### src/rtl/mod_counter.sv
// WIDTH-bit up/down event counter: runtime modulo limit, synchronous load,
// wrap or saturate at the boundary, enable prescaler, terminal pulse, sticky overflow.
module mod_counter #(
    parameter int               WIDTH     = 8,
    parameter int               PRESCALE  = 1,
    parameter logic [WIDTH-1:0] RESET_VAL = '0
) (
    input  logic             clock,
    input  logic             reset,
    input  logic             enable,
    input  logic             up_down,
    input  logic             sat_mode,
    input  logic [WIDTH-1:0] limit,
    input  logic             load,
    input  logic [WIDTH-1:0] load_value,
    input  logic             clear_ovf,
    output logic [WIDTH-1:0] counter_out,
    output logic             terminal,
    output logic             overflow
);

    localparam int              PS_W    = (PRESCALE > 1) ? $clog2(PRESCALE) : 1;
    localparam logic [PS_W-1:0] PS_LAST = PS_W'(PRESCALE - 1);
    localparam logic [WIDTH-1:0] ONE    = WIDTH'(1);

    logic [PS_W-1:0]  presc;
    logic             step;
    logic             boundary;
    logic [WIDTH-1:0] cnt_next;

    assign step = enable && (presc == PS_LAST);

    // Up boundary uses >= so an out-of-range loaded value is treated as the top.
    always_comb begin
        boundary = 1'b0;
        cnt_next = counter_out;
        if (up_down) begin
            if (counter_out >= limit) begin
                boundary = 1'b1;
                cnt_next = sat_mode ? limit : '0;
            end else begin
                cnt_next = counter_out + ONE;
            end
        end else begin
            if (counter_out == '0) begin
                boundary = 1'b1;
                cnt_next = sat_mode ? '0 : limit;
            end else begin
                cnt_next = counter_out - ONE;
            end
        end
    end

    always_ff @(posedge clock) begin
        if (reset) begin
            counter_out <= RESET_VAL;
            presc       <= '0;
            terminal    <= 1'b0;
            overflow    <= 1'b0;
        end else if (load) begin
            counter_out <= load_value;
            presc       <= '0;
            terminal    <= 1'b0;
            overflow    <= overflow && !clear_ovf;
        end else begin
            if (enable)
                presc <= step ? '0 : presc + PS_W'(1);
            if (step)
                counter_out <= cnt_next;
            terminal <= step && boundary;
            // A boundary step in the same cycle beats clear_ovf.
            overflow <= (step && boundary) || (overflow && !clear_ovf);
        end
    end

endmodule

### config.mk
export PLATFORM = ihp-sg13g2
export DESIGN_NAME = mod_counter
export DESIGN_NICKNAME = d
export VERILOG_FILES = /design/src/rtl/mod_counter.sv
export SDC_FILE = /design/constraint.sdc
export NUM_CORES = 1
export LEC_CHECK = 0
export BUFFER_PORTS_ARGS = -buffer_cell sg13g2_buf_1
export CELL_PAD_IN_SITES_DETAIL_PLACEMENT = 0
export CELL_PAD_IN_SITES_GLOBAL_PLACEMENT = 1
export CORE_MARGIN = 20
export CORE_UTILIZATION = 25
export CTS_CLUSTER_SIZE = 7
export DETAILED_ROUTE_END_ITERATION = 8
export PLACE_DENSITY_LB_ADDON = 0.12
export RECOVER_POWER = 100
export SLEW_MARGIN = 20
export SYNTH_ARGS = -nofsm -noshare
export SYNTH_HDL_FRONTEND = slang
export SYNTH_SLANG_ARGS = --single-unit
### constraint.sdc
create_clock -name clock -period 3.2 [get_ports clock]
set_input_delay 0.64 -clock clock [delete_from_list [all_inputs] [get_ports clock]]
set_output_delay 0.64 -clock clock [all_outputs]
set_load 0.02 [all_outputs]
# Word-level counts from Yosys, hierarchy flattened
# Cells that the tools add are included.
[op_classes]
add_sub_neg = 3
n_reduce_logical = 8
muxes = 12
bitwise = 1
order_cmp = 1
[op_table]
columns = ["cell", "n"]
rows = [
  ["two-way mux 8 bit", 7],
  ["adder 8 x 1 -> 8 bit, second input constant", 1],
  ["greater-or-equal comparator 8 bit", 1],
  ["logical NOT 8 bit", 1],
  ["subtractor 8 x 1 -> 8 bit, second input constant", 1],
  ["two-way mux 1 bit", 5],
  ["logical AND 1 bit", 3],
  ["nonzero test 2 bit", 1],
  ["OR reduction 2 bit", 1],
  ["adder 1 bit, second input constant", 1],
  ["logical NOT 1 bit", 1],
  ["logical OR 1 bit", 1],
  ["NOT 1 bit", 1],
]
[word_totals]
inputBits = 23
reg_bits = 11
word_cells = 29

# Longest topological paths before layout
# Gate-level depths: netlist of run 1.
[logic_depth]
word_depth = 6
ltp_mapped = 8
ltp_nobuf = 6

# Worst setup path after synthesis of run 1
# Ideal clock, no wire load.
[synth_timing]
path_kind = "input to register"
start = "input limit[2]"
end = "register counter_out[3]"
arrival_ps = 1482
required_time_ps = 3076
stages = 7
slack_ps = 1594
setup_time_ps = 124
path_cell_list = "nand2b_2 -> a221oi_1 -> a21o_2 -> buf_8 -> a221oi_1 -> nor4_2 -> o21ai_1"
[synth_via]
elab_chain_len = 5
[synth_rtl]
columns = ["element", "line", "text"]
rows = [
  ["start, declared", "13", "input logic [WIDTH-1:0] limit,"],
  ["greater-or-equal comparator 8 bit", "38", "if (counter_out >= limit) begin"],
  ["two-way mux 8 bit", "38", ""],
  ["two-way mux 8 bit", "37", "if (up_down) begin"],
  ["two-way mux 8 bit", "68", "if (step)"],
  ["two-way mux 8 bit", "60", "end else if (load) begin"],
  ["end signal, assigned", "61", "counter_out <= load_value;"],
  ["end signal, assigned", "69", "counter_out <= cnt_next;"],
  ["end, declared", "17", "output logic [WIDTH-1:0] counter_out,"],
]
# No other way between the ends. The select of a mux whose other input is x is not followed.
# A chain may end at the register's enable or synchronous reset.

# Final worst setup path of run 1
[layout_timing]
start = "input limit[1]"
end = "register counter_out[7]"
# The elaborated chain is that of the path after synthesis.

==> metrics.md, run 1 <==
| Metric | Value |
|---|---|
| Width of the die | `140 um` |
| H-tree depth | `1` |
| Maximum number of pins on one net before global-route repair | `9` |
| Worst hold endpoint | `presc$_SDFFE_PP0P_` |
| Worst Hold Launch | `presc$_SDFFE_PP0P_` |
| Mean number of vias per cell | `6.44` |
| Highest routed layer | `Metal4` |
| R2R depth | `8` |
| CTS Hold Buffers Added | `0` |
| Register-to-register setup slack | `1.34 ns` |
| GRT Resource Usage Total | `0.0512` |
| Cell count after synthesis | `203` |
| Total number of nets in the final design | `276` |
| Slew @ Worst Pin | `0.334 ns` |
| Clock Root Buffer | `buf_4` |
| Source-to-sink clock delay at the later pin of the worst-skew pair | `0.18 ns` |
| Global-route wire length before repair | `11,200 um` |
| CTS sink count | `11` |
| Overall die height | `140 um` |
| Synthesized area | `2510 um2` |
| Primary FF master, synth | `dfrbpq_1` |
| Number of port buffers | `32` |
| Count of state elements after synthesis | `11` |
| Fraction of layout instances using a drive strength above 1 | `0.0397` |
| Number of max-capacitance violations reported | `0` |
| Count of antenna diodes in the layout | `0` |
| Site Rows | `25` |
| Final critical delay including setup and external delays | `2.00 ns` |
| Post-place instance area | `2730 um2` |
| DP Wirelength | `5980 um` |
| Core Area | `9430 um2` |
| Layout Cell Area excl Fill | `2770 um2` |
| Pwr/cell area | `152 nW/um2` |
| Area share of the largest cell type after synthesis | `0.215` |
| Worst-case hold slack | `0.308 ns` |
| Filler cell count | `700` |
| IR drop worst, VDD | `0.666 mV` |
| Reg area | `539 um2` |
| Worst max-slew margin expressed relative to the limit | `0.867` |
| Top-Level Pins | `33` |
| Leading post-synthesis cells by cell area | `dfrbpq_1, a221oi_1, o21ai_1` |
| Max clock buf depth | `2` |
| Post-route ant nets | `0` |
| Wire length on Metal4 | `202 um` |
| Endpoint of the worst register-to-register path | `counter_out[7]$_SDFFE_PP0P_` |
| Total Metal3 wirelength after detailed routing | `3460 um` |
| Number of library cell types mapped by synthesis | `36` |
| Inserted Clock Buffers | `3` |
| Layout Utilization | `0.293` |
| Share of synthesized area occupied by flip-flops and latches | `0.215` |
| Clock tree from TritonCTS | `done` |
| Combined area of the multi-input logic cells | `1690 um2` |
| Critical path endpoint category | `register` |
| Final Hold Fails | `0` |
| Number of global-route vias before repair | `1,672` |
| Die ar. | `19,600 um2` |
| DRT Metal2 WL | `3620 um` |
| Total Routed Length | `7290 um` |
| Pins over their fanout limit | `0` |
| Initial antenna violation count | `0` |
| Via count | `1,623` |
| Leakage | `415 nW` |
| Dominant cell type by area after synthesis | `dfrbpq_1` |
| Origin of the critical flop-to-flop path | `counter_out[3]$_SDFFE_PP0P_` |
| Required arrival time at the worst endpoint | `3.24 ns` |
| DRC marker count from the first detailed-route iteration | `68` |
| Signed area change from the synthesized netlist to the final layout | `10.4%` |
| Status | `finished, final reports clean` |
| Final-report setup violation count | `0` |
| Remaining global-route overflow | `0` |
| Min-Delay Path Class | `register to register` |
| Worst Setup Path Type | `input port to register` |
| FMAX | `500 MHz` |
| Worst hold stages | `2` |
| Unrepaired setup endpoints after global routing | `false` |
| Leading cell type by number of instances after synthesis | `o21ai_1` |
| Maximum fanout count along the critical path | `8` |
| Average routed wire per standard cell | `28.9 um` |
| Post-cts repair resize count | `0` |
| WP data arrival | `2.04 ns` |
| Synthesis Warnings | `1` |
| Post-synthesis average cell area | `12.3 um2` |
| Final max-slew violation count | `0` |
| Clock Skew | `0.0106 ns` |
| Post-CTS Setup Bufs | `0` |
| Initial Utilization | `0.266` |
| Clock transition at the register clock pins on the worst setup and hold paths after CTS | `0.06 ns` |
| CP startpoint kind | `input port` |
| Final Cycle Share | `0.624` |
| Count of unresolved DRC violations after routing | `0` |
| DR pass1 iterations | `4` |
| Well-tap cell count | `0` |
| Post-route setup TNS | `0 ns` |
| Final weighted congestion of routability-driven global placement | `0.478` |
| Ranking of synthesized cells by instance count | `o21ai_1, nand2_1, a221oi_1` |
report_power, final:
| part | internal (W) | switching, W |
|---|---|---|
| clock | 0.0000357 | 0.0000395 |
| sequential | 0.000197 | 0.00000711 |
| combinational | 0.0000506 | 0.0000906 |
cell families after synthesis:
kind of cell / Yosys count / synth area share
AO/OA/AOI/OAI: 62 / 0.274
XOR/XNOR: 3 / 0.0174
buffers and inverters: 25 / 0.102
flip-flops: 11 / 0.215
multiplexers: 1 / 0.00724
other: 1 / 0.00290
AND/OR/NAND/NOR: 100 / 0.382
worst max-delay path: stages:
cell,delay (ns)
buf_1,0.11
nand2b_1,0.10
nand4_1,0.19
a21o_2,0.20
buf_1,0.15
a21oi_1,0.30
a221oi_1,0.17
a221oi_1,0.18
cell usage in the layout (no fill, tap or decap), drive strengths merged:
cell,synthesis,routed
a22oi,3,3
a21oi,16,16
nand4,4,4
xnor2,2,2
or4,1,1
and3,2,2
nor3,11,11
nand2b,8,8
or2,2,2
or3,6,6
xor2,1,1
dfrbpq,11,11
mux2,1,1
nand2,20,20
buf,11,49
a221oi,17,17
a21o,5,5
inv,14,15
and2,6,6
o21ai,21,21
nor2b,11,11
nor2,13,13
nand3,9,9
nor4,4,4
tiehi,1,11
and4,3,3
flip-flops by register name (all words and copies together) (netlist names):
register and cells:
terminal 1, presc 1, counter_out 8, overflow 1
area by class of cell:
cell class / instances / area share
tie cells: 11 / 0.0289
repair buffers: 46 / 0.121
clock buffers: 3 / 0.0157
clock inverters: 1 / 0.00197
flip-flops and latches: 11 / 0.195
multi-input cells: 166 / 0.610
inverters: 14 / 0.0282
worst max path at each step:
| stage | end | cells after the start | startpoint |
|---|---|---|---|
| floorplan | counter_out[3]$_SDFFE_PP0P_ | 7 | limit[2] |
| global placement | counter_out[7]$_SDFFE_PP0P_ | 8 | limit[1] |
| detailed placement | counter_out[7]$_SDFFE_PP0P_ | 8 | limit[1] |
| CTS | overflow$_SDFF_PP0_ | 8 | limit[2] |
| global route | counter_out[7]$_SDFFE_PP0P_ | 8 | limit[1] |
| finish | counter_out[7]$_SDFFE_PP0P_ | 8 | limit[1] |
stage by stage:
stage | worst slack (ns) | total power, W | cells
floorplan | 1.59 | 0.000315 | 213
global placement | 1.18 | 0.000351 | 248
detailed placement | 1.16 | 0.000348 | 248
CTS | 1.35 | 0.000425 | 252
global route | 1.07 | 0.000446 | 252
finish | 1.20 | 0.000420 | 252
layer usage:
layer   GRT usage  up-vias
Metal1          -      839
Metal4    0.00167        0
Metal5          0        -
Metal2      0.125      750
Metal3     0.0832       34
Power figures use the tool's default switching activity.
==> inputs of run 2 (changes only) <==
--- a/config.mk
+++ b/config.mk
@@ -5,6 +5,7 @@
 export SDC_FILE = /design/constraint.sdc
 export NUM_CORES = 1
 export LEC_CHECK = 0
+export ABC_AREA = 1
 export BUFFER_PORTS_ARGS = -buffer_cell sg13g2_buf_1
 export CELL_PAD_IN_SITES_DETAIL_PLACEMENT = 0
 export CELL_PAD_IN_SITES_GLOBAL_PLACEMENT = 1
==> constraint.sdc (replaced) <==
create_clock -name clock -period 1.85 [get_ports clock]
set_input_delay 0.37 -clock clock [delete_from_list [all_inputs] [get_ports clock]]
set_output_delay 0.37 -clock clock [all_outputs]
set_load 0.02 [all_outputs]
==> metrics.md, run 2 <==
| Metric | Value |
|---|---|
| Ranking of synthesized cells by instance count | `nand2_1, inv_1, a21oi_1, nor2_1, nand3_1 (was o21ai_1, nand2_1, a221oi_1)` |
| Inserted Clock Buffers | `3 (unchanged)` |
| Post-cts repair resize count | `0 (unchanged)` |
| Final critical delay including setup and external delays | `1.54 ns` |
| Critical Path Sink | `counter_out[0]$_SDFFE_PP0P_ (was counter_out[7]$_SDFFE_PP0P_)` |
| Site Rows | `22 (was 25)` |
| Post-route setup TNS | `0 ns (unchanged)` |
| Worst Setup Path Type | `register to register (was input port to register)` |
| Die ar. | `16,700 um2 (was 19,600 um2)` |
| Area fraction in compound gates after synthesis | `0.206 (was 0.274)` |
| Origin of the critical flop-to-flop path | `counter_out[0]$_SDFFE_PP0P_ (was counter_out[3]$_SDFFE_PP0P_)` |
| Post-synthesis average cell area | `10.8 um2 (was 12.3 um2)` |
| Post-route ant nets | `0 (unchanged)` |
| Fraction of synthesized cell area in xor and xnor cells | `0.0582 (was 0.0174)` |
| Unrepaired setup endpoints after global routing | `false (unchanged)` |
| Share of synthesized area occupied by flip-flops and latches | `0.270 (was 0.215)` |
| Multiplexer fraction of the synthesized cell area | `0 (was 0.00724)` |
| CP startpoint kind | `register (was input port)` |
| Worst max-slew margin expressed relative to the limit | `0.919 (was 0.867)` |
| Reg area | `539 um2 (unchanged)` |
| Pins over their fanout limit | `0 (unchanged)` |
| Final weighted congestion of routability-driven global placement | `0.492 (was 0.478)` |
| Number of port buffers | `32 (unchanged)` |
| Required arrival time at the worst endpoint | `1.91 ns (was 3.24 ns)` |
| Count of antenna diodes in the layout | `0 (unchanged)` |
| Register-to-register setup slack | `0.31 ns (was 1.34 ns)` |
| Core Area | `7380 um2 (was 9430 um2)` |
| Overall die height | `129 um (was 140 um)` |
| Combined area of the multi-input logic cells | `1270 um2 (was 1690 um2)` |
| DRC marker count from the first detailed-route iteration | `47 (was 68)` |
| Maximum fanout count along the critical path | `7 (was 8)` |
| Initial Utilization | `0.270 (was 0.266)` |
| CTS sink count | `11 (unchanged)` |
| Final max-slew violation count | `0 (unchanged)` |
| Max clock buf depth | `2 (unchanged)` |
| Number of global-route vias before repair | `1,396 (was 1,672)` |
| DRT Metal2 WL | `2840 um (was 3620 um)` |
| Endpoint of the worst register-to-register path | `counter_out[0]$_SDFFE_PP0P_ (was counter_out[7]$_SDFFE_PP0P_)` |
| Final-report setup violation count | `0 (unchanged)` |
| Critical path endpoint category | `register (unchanged)` |
| FMAX | `650 MHz` |
| H-tree depth | `1 (unchanged)` |
| Pwr/cell area | `272 nW/um2 (was 152 nW/um2)` |
| DP Wirelength | `4500 um (was 5980 um)` |
| Synthesized area | `2000 um2 (was 2510 um2)` |
| Leading post-synthesis cells by cell area | `dfrbpq_1, nand2_1, a21oi_1 (was dfrbpq_1, a221oi_1, o21ai_1)` |
| CP startpoint | `counter_out[0]$_SDFFE_PP0P_ (was limit[1])` |
| Initial antenna violation count | `0 (unchanged)` |
| Global-route wire length before repair | `8580 um (was 11,200 um)` |
| Synthesis Warnings | `1 (unchanged)` |
| Most frequent cells in the layout | `buf_1, nand2_1, inv_1 (was buf_1, o21ai_1, nand2_1)` |
| Total number of nets in the final design | `263 (was 276)` |
| Source-to-sink clock delay at the later pin of the worst-skew pair | `0.17 ns (was 0.18 ns)` |
| Leading cell type by number of instances after synthesis | `nand2_1 (was o21ai_1)` |
| Mean number of vias per cell | `5.31 (was 6.44)` |
| Leakage | `307 nW (was 415 nW)` |
| Min-Delay Path Class | `register to register (unchanged)` |
| Width of the die | `129 um (was 140 um)` |
| Well-tap cell count | `0 (unchanged)` |
| Total Routed Length | `5390 um (was 7290 um)` |
| IR drop worst, VDD | `2.35 mV (was 0.666 mV)` |
| WP data arrival | `1.59 ns (was 2.04 ns)` |
| Count of state elements after synthesis | `11 (unchanged)` |
| Flip-flop count of the largest register, all copies and words added | `8 (unchanged)` |
| Filler cell count | `549 (was 700)` |
| R2R depth | `17 (was 8)` |
| Slew @ Worst Pin | `0.204 ns (was 0.334 ns)` |
| Combinational family with the most area after synthesis | `simple AND/OR/NAND/NOR gates (unchanged)` |
| Average routed wire per standard cell | `22.5 um (was 28.9 um)` |
| Clock Root Buffer | `buf_4 (unchanged)` |
| Via count | `1,269 (was 1,623)` |
| Status | `finished, final reports clean (unchanged)` |
| Number of max-capacitance violations reported | `0 (unchanged)` |
| Reg with most FFs | `counter_out (unchanged)` |
| Count of unresolved DRC violations after routing | `0 (unchanged)` |
| CTS Hold Buffers Added | `0 (unchanged)` |
| Clock Skew | `0.000367 ns (was 0.0106 ns)` |
| Fraction of layout instances using a drive strength above 1 | `0.0335 (was 0.0397)` |
| Post-CTS Setup Bufs | `0 (unchanged)` |
| Worst Hold Launch | `presc$_SDFFE_PP0P_ (unchanged)` |
| Final Hold Fails | `0 (unchanged)` |
| Primary FF master, synth | `dfrbpq_1 (unchanged)` |
| Clock transition at the register clock pins on the worst setup and hold paths after CTS | `0.05 ns (was 0.06 ns)` |
| Clock tree from TritonCTS | `done (unchanged)` |
| Simple-gate share of the synthesized area | `0.373 (was 0.382)` |
| Final Cycle Share | `0.831` |
| Remaining global-route overflow | `0 (unchanged)` |
| Wire length on Metal4 | `21 um (was 202 um)` |
| Maximum number of pins on one net before global-route repair | `9 (unchanged)` |
| Area share of the largest cell type after synthesis | `0.270 (was 0.215)` |
| Cell count after synthesis | `185 (was 203)` |
| Top-Level Pins | `33 (unchanged)` |
| Dominant cell type by area after synthesis | `dfrbpq_1 (unchanged)` |
| Total Metal3 wirelength after detailed routing | `2530 um (was 3460 um)` |
| GRT Resource Usage Total | `0.0470 (was 0.0512)` |
| Signed area change from the synthesized netlist to the final layout | `20.5% (was 10.4%)` |
| Layout Utilization | `0.326 (was 0.293)` |
| Most common library cell in the layout ignoring fill and taps | `buf_1 (unchanged)` |
| DR pass1 iterations | `4 (unchanged)` |
| Highest routed layer | `Metal4 (unchanged)` |
| Number of library cell types mapped by synthesis | `19 (was 36)` |
[run 2: cell types whose count changed after synthesis, moves of 6 or more]
cell and delta:
a221oi_1 -17, a22oi_1 +7, and2_1 -6, inv_1 +13
nand2_1 +21, nand2b_1 -6, nand3_1 +7, nor2_1 +7
nor2b_1 -8, nor3_1 -7, o21ai_1 -9, xnor2_1 +6
[run 2: metal layers]
| layer | vias to the layer above | GRT usage |
|---|---|---|
| Metal5 | - | 0 |
| Metal4 | 0 | 0 |
| Metal3 | 8 | 0.0788 |
| Metal2 | 552 | 0.113 |
| Metal1 | 709 | - |
[run 2: cell type report]
cell class | instances | share of cell area
Clock buffer | 3 | 0.0181
Tie cell | 11 | 0.0332
Timing Repair Buffer | 45 | 0.136
Sequential cell | 11 | 0.224
Clock inverter | 1 | 0.00226
Inverter | 26 | 0.0589
Multi-Input combinational cell | 142 | 0.528
[run 2: critical path, cell delays in order (launching register included)]
cell and delay, ns:
dfrbpq_1 0.21, buf_1 0.14, inv_1 0.07, nand2_1 0.04
nand2_1 0.05, nand2_1 0.05, nand2_1 0.05, nand2_1 0.04
nand2_1 0.05, nand2_1 0.06, nand2_2 0.09, nand2_1 0.15
nand2_2 0.15, nor2_1 0.09, nor2_1 0.05, nor2_1 0.05
nor2_1 0.04, nor2_1 0.05
[run 2: how the worst min path moves through the flow]
stage	depth (start not counted)	slack [ns]	endpoint
after floorplan	2	0.26	presc$_SDFFE_PP0P_
after global placement	2	0.28	presc$_SDFFE_PP0P_
after detailed placement	2	0.28	presc$_SDFFE_PP0P_
after CTS	2	0.29	presc$_SDFFE_PP0P_
after global routing	2	0.31	presc$_SDFFE_PP0P_
final	2	0.29	presc$_SDFFE_PP0P_
[run 2: per-stage QoR]
stage	power, W	hold slack [ns]	setup WS (ns)	cell area [um2]	cells
final	0.000653	0.289	0.312	2400	239
after global routing	0.000702	0.309	0.108	2400	239
after CTS	0.000669	0.292	0.374	2410	239
after detailed placement	0.000537	0.275	0.286	2360	235
after global placement	0.000543	0.277	0.253	2360	235
after floorplan	0.000473	0.256	0.552	2070	195
[run 2: cells by family (layout without fill, tap and decap cells)]
group                  count (synthesis)  in the layout
flip-flops                            11             11
other                                  1             11
AO/OA/AOI/OAI                         43             43
buffers and inverters                 31             75
AND/OR/NAND/NOR                       91             91
XOR/XNOR                               8              8
[run 2: report_power, final]
part	internal, W	switching, W	total (W)
clock network	0.0000615	0.0000607	0.000123
registers	0.000338	0.0000125	0.000351
logic	0.0000659	0.000114	0.000180
==> inputs of run 3 (changes only) <==
--- a/config.mk
+++ b/config.mk
@@ -5,7 +5,7 @@
 export SDC_FILE = /design/constraint.sdc
 export NUM_CORES = 1
 export LEC_CHECK = 0
-export ABC_AREA = 1
+export ABC_AREA = 0
 export BUFFER_PORTS_ARGS = -buffer_cell sg13g2_buf_1
 export CELL_PAD_IN_SITES_DETAIL_PLACEMENT = 0
 export CELL_PAD_IN_SITES_GLOBAL_PLACEMENT = 1
==> constraint.sdc (replaced) <==
create_clock -name clock -period 1.2 [get_ports clock]
set_input_delay 0.24 -clock clock [delete_from_list [all_inputs] [get_ports clock]]
set_output_delay 0.24 -clock clock [all_outputs]
set_load 0.02 [all_outputs]
==> metrics.md, run 3 (synthesis gave the netlist of run 1 again) <==
| Metric | Value |
|---|---|
| Status | `complete, but fails checks (was finished, final reports clean)` |
| Failing checks | `negative setup slack` |
| Post-route worst setup slack | `-0.118 ns (was 0.312 ns)` |
| Final max-slew violation count | `0 (unchanged)` |
| Place WS | `-0.243 ns (was 0.286 ns)` |
| Unrepaired setup endpoints after global routing | `true (was false)` |
| Leakage | `379 nW (was 307 nW)` |
| DP Wirelength | `6580 um (was 4500 um)` |
| Top-Level Pins | `33 (unchanged)` |
| Clock Root Buffer | `buf_4 (unchanged)` |
| Slew @ Worst Pin | `0.220 ns (was 0.204 ns)` |
| Final weighted congestion of routability-driven global placement | `0.485 (was 0.492)` |
| H-tree depth | `1 (unchanged)` |
| Remaining global-route overflow | `0 (unchanged)` |
| Pins over their fanout limit | `0 (unchanged)` |
| CP startpoint | `counter_out[3]$_SDFFE_PP0P_ (was counter_out[0]$_SDFFE_PP0P_)` |
| R2R depth | `9 (was 17)` |
| Combined area of the multi-input logic cells | `1770 um2 (was 1270 um2)` |
| Inserted Clock Buffers | `3 (unchanged)` |
| Post-route setup TNS | `-0.806 ns (was 0 ns)` |
| Layout Utilization | `0.364 (was 0.326)` |
| Maximum number of pins on one net before global-route repair | `9 (unchanged)` |
| Initial Utilization | `0.266 (was 0.270)` |
| Global-route wire length before repair | `12,000 um (was 8580 um)` |
| Well-tap cell count | `0 (unchanged)` |
| Worst Setup Path Type | `register to register (unchanged)` |
| Most frequent cells in the layout | `buf_1, o21ai_1, nand2_1 (was buf_1, nand2_1, inv_1)` |
| Post-route ant nets | `0 (unchanged)` |
| Clock Skew | `0.00292 ns (was 0.000367 ns)` |
| GRT Resource Usage Total | `0.0551 (was 0.0470)` |
| CP startpoint kind | `register (unchanged)` |
| Maximum fanout count along the critical path | `4 (was 7)` |
| Pwr/cell area | `370 nW/um2 (was 272 nW/um2)` |
| Endpoint of the worst register-to-register path | `counter_out[1]$_SDFFE_PP0P_ (was counter_out[0]$_SDFFE_PP0P_)` |
| Initial antenna violation count | `0 (unchanged)` |
| Flip-flop count of the largest register, all copies and words added | `8 (unchanged)` |
| Critical path endpoint category | `register (unchanged)` |
| Fraction of layout instances using a drive strength above 1 | `0.146 (was 0.0335)` |
| Number of port buffers | `32 (unchanged)` |
| Origin of the critical flop-to-flop path | `counter_out[3]$_SDFFE_PP0P_ (was counter_out[0]$_SDFFE_PP0P_)` |
| Clock transition at the register clock pins on the worst setup and hold paths after CTS | `0.06 ns (was 0.05 ns)` |
| Critical Path Sink | `counter_out[1]$_SDFFE_PP0P_ (was counter_out[0]$_SDFFE_PP0P_)` |
| Reg with most FFs | `counter_out (unchanged)` |
| Total Routed Length | `7980 um (was 5390 um)` |
| Number of max-capacitance violations reported | `0 (unchanged)` |
| Count of unresolved DRC violations after routing | `0 (unchanged)` |
| Final Cycle Share | `1.10 (was 0.831)` |
| Via count | `1,809 (was 1,269)` |
| Final critical delay including setup and external delays | `1.32 ns (was 1.54 ns)` |
| Max clock buf depth | `2 (unchanged)` |
| DRC marker count from the first detailed-route iteration | `47 (unchanged)` |
| Worst max-slew margin expressed relative to the limit | `0.912 (was 0.919)` |
| Number of global-route vias before repair | `1,863 (was 1,396)` |
| Mean number of vias per cell | `5.72 (was 5.31)` |
| Overall die height | `140 um (was 129 um)` |
| Signed area change from the synthesized netlist to the final layout | `37.1% (was 20.5%)` |
| Core Area | `9430 um2 (was 7380 um2)` |
| Final-report setup violation count | `10 (was 0)` |
| Die ar. | `19,600 um2 (was 16,700 um2)` |
| Width of the die | `140 um (was 129 um)` |
| Final Hold Fails | `0 (unchanged)` |
| Total number of nets in the final design | `340 (was 263)` |
| Filler cell count | `677 (was 549)` |
| Required arrival time at the worst endpoint | `1.27 ns (was 1.91 ns)` |
| WP data arrival | `1.39 ns (was 1.59 ns)` |
| Clock tree from TritonCTS | `done (unchanged)` |
| Reg area | `546 um2 (was 539 um2)` |
| FMAX | `759 MHz (was 650 MHz)` |
| Register-to-register setup slack | `-0.12 ns (was 0.31 ns)` |
| Site Rows | `25 (was 22)` |
| DR pass1 iterations | `4 (unchanged)` |
| Most common library cell in the layout ignoring fill and taps | `buf_1 (unchanged)` |
| IR drop worst, VDD | `2.20 mV (was 2.35 mV)` |
| Min-Delay Path Class | `input port to register (was register to register)` |
| Source-to-sink clock delay at the later pin of the worst-skew pair | `0.18 ns (was 0.17 ns)` |
| Average routed wire per standard cell | `25.3 um (was 22.5 um)` |
| CTS sink count | `11 (unchanged)` |
| Count of antenna diodes in the layout | `0 (unchanged)` |
run 3: cell count changes in the layout (fill, tap and decap cells not counted), sizes merged, moves of 9 or more:
cell	delta
a221oi	+17
buf	+65
inv	-12
nand2	-25
nor3	+9
o21ai	+9
run 3: layout make-up:
type                            instances  area share
Clock buffer                            3      0.0127
Clock inverter                          1     0.00158
Inverter                               14      0.0238
Multi-Input combinational cell        166       0.515
Sequential cell                        11       0.159
Tie cell                               11      0.0232
Timing Repair Buffer                  110       0.265
run 3: where the power goes:
| part | internal, W | switching [W] |
|---|---|---|
| Sequential | 0.000527 | 0.0000125 |
| Clock | 0.0000954 | 0.000116 |
| Combinational | 0.000230 | 0.000291 |
| Total | 0.000852 | 0.000420 |
run 3: how the worst min path moves through the flow:
| stage | cells after the start | startpoint | slack (ns) | endpoint |
|---|---|---|---|---|
| finish | 3 | load_value[7] | 0.24 | counter_out[7]$_SDFFE_PP0P_ |
| global route | 3 | clear_ovf | 0.24 | overflow$_SDFF_PP0_ |
| detailed placement | 2 | presc$_SDFFE_PP0P_ | 0.29 | presc$_SDFFE_PP0P_ |
| floorplan | 2 | presc$_SDFFE_PP0P_ | 0.27 | presc$_SDFFE_PP0P_ |
| global placement | 2 | presc$_SDFFE_PP0P_ | 0.29 | presc$_SDFFE_PP0P_ |
| CTS | 3 | load_value[7] | 0.23 | counter_out[7]$_SDFFE_PP0P_ |
run 3: timing repair:
| item | 4_1_cts | 5_1_grt |
|---|---|---|
| setup buffers | 5 | 1 |
| cloned | 0 | 0 |
| gates resized for setup | 16 | 4 |
| pin swaps | 21 | 7 |
| endpoints found under the setup margin | 10 | 10 |
| hold buffers | 0 | 0 |
run 3: per-stage QoR:
step | std cells | total power (W) | hold slack (ns) | cell area [um2]
2_1_floorplan | 213 | 0.000846 | 0.269 | 2600
3_3_place_gp | 306 | 0.00102 | 0.286 | 3240
3_5_place_dp | 306 | 0.00102 | 0.291 | 3240
4_1_cts | 315 | 0.00127 | 0.230 | 3430
5_1_grt | 316 | 0.00134 | 0.239 | 3440
6_report | 316 | 0.00127 | 0.235 | 3440
run 3: critical path: stages (launching register included):
cell and delay (ns):
dfrbpq_2 0.23, buf_8 0.08, inv_4 0.02, a221oi_1 0.19, buf_2 0.14, a21oi_2 0.08, o21ai_1 0.14, buf_2 0.13
and4_1 0.17, nor4_2 0.04
run 3: metal layers:
layer | wire (um) | vias up | track usage
Metal4 | 45 | 0 | 0
Metal1 | - | 966 | -
Metal5 | 0 | - | 0
Metal2 | 4270 | 829 | 0.134
Metal3 | 3670 | 14 | 0.0913
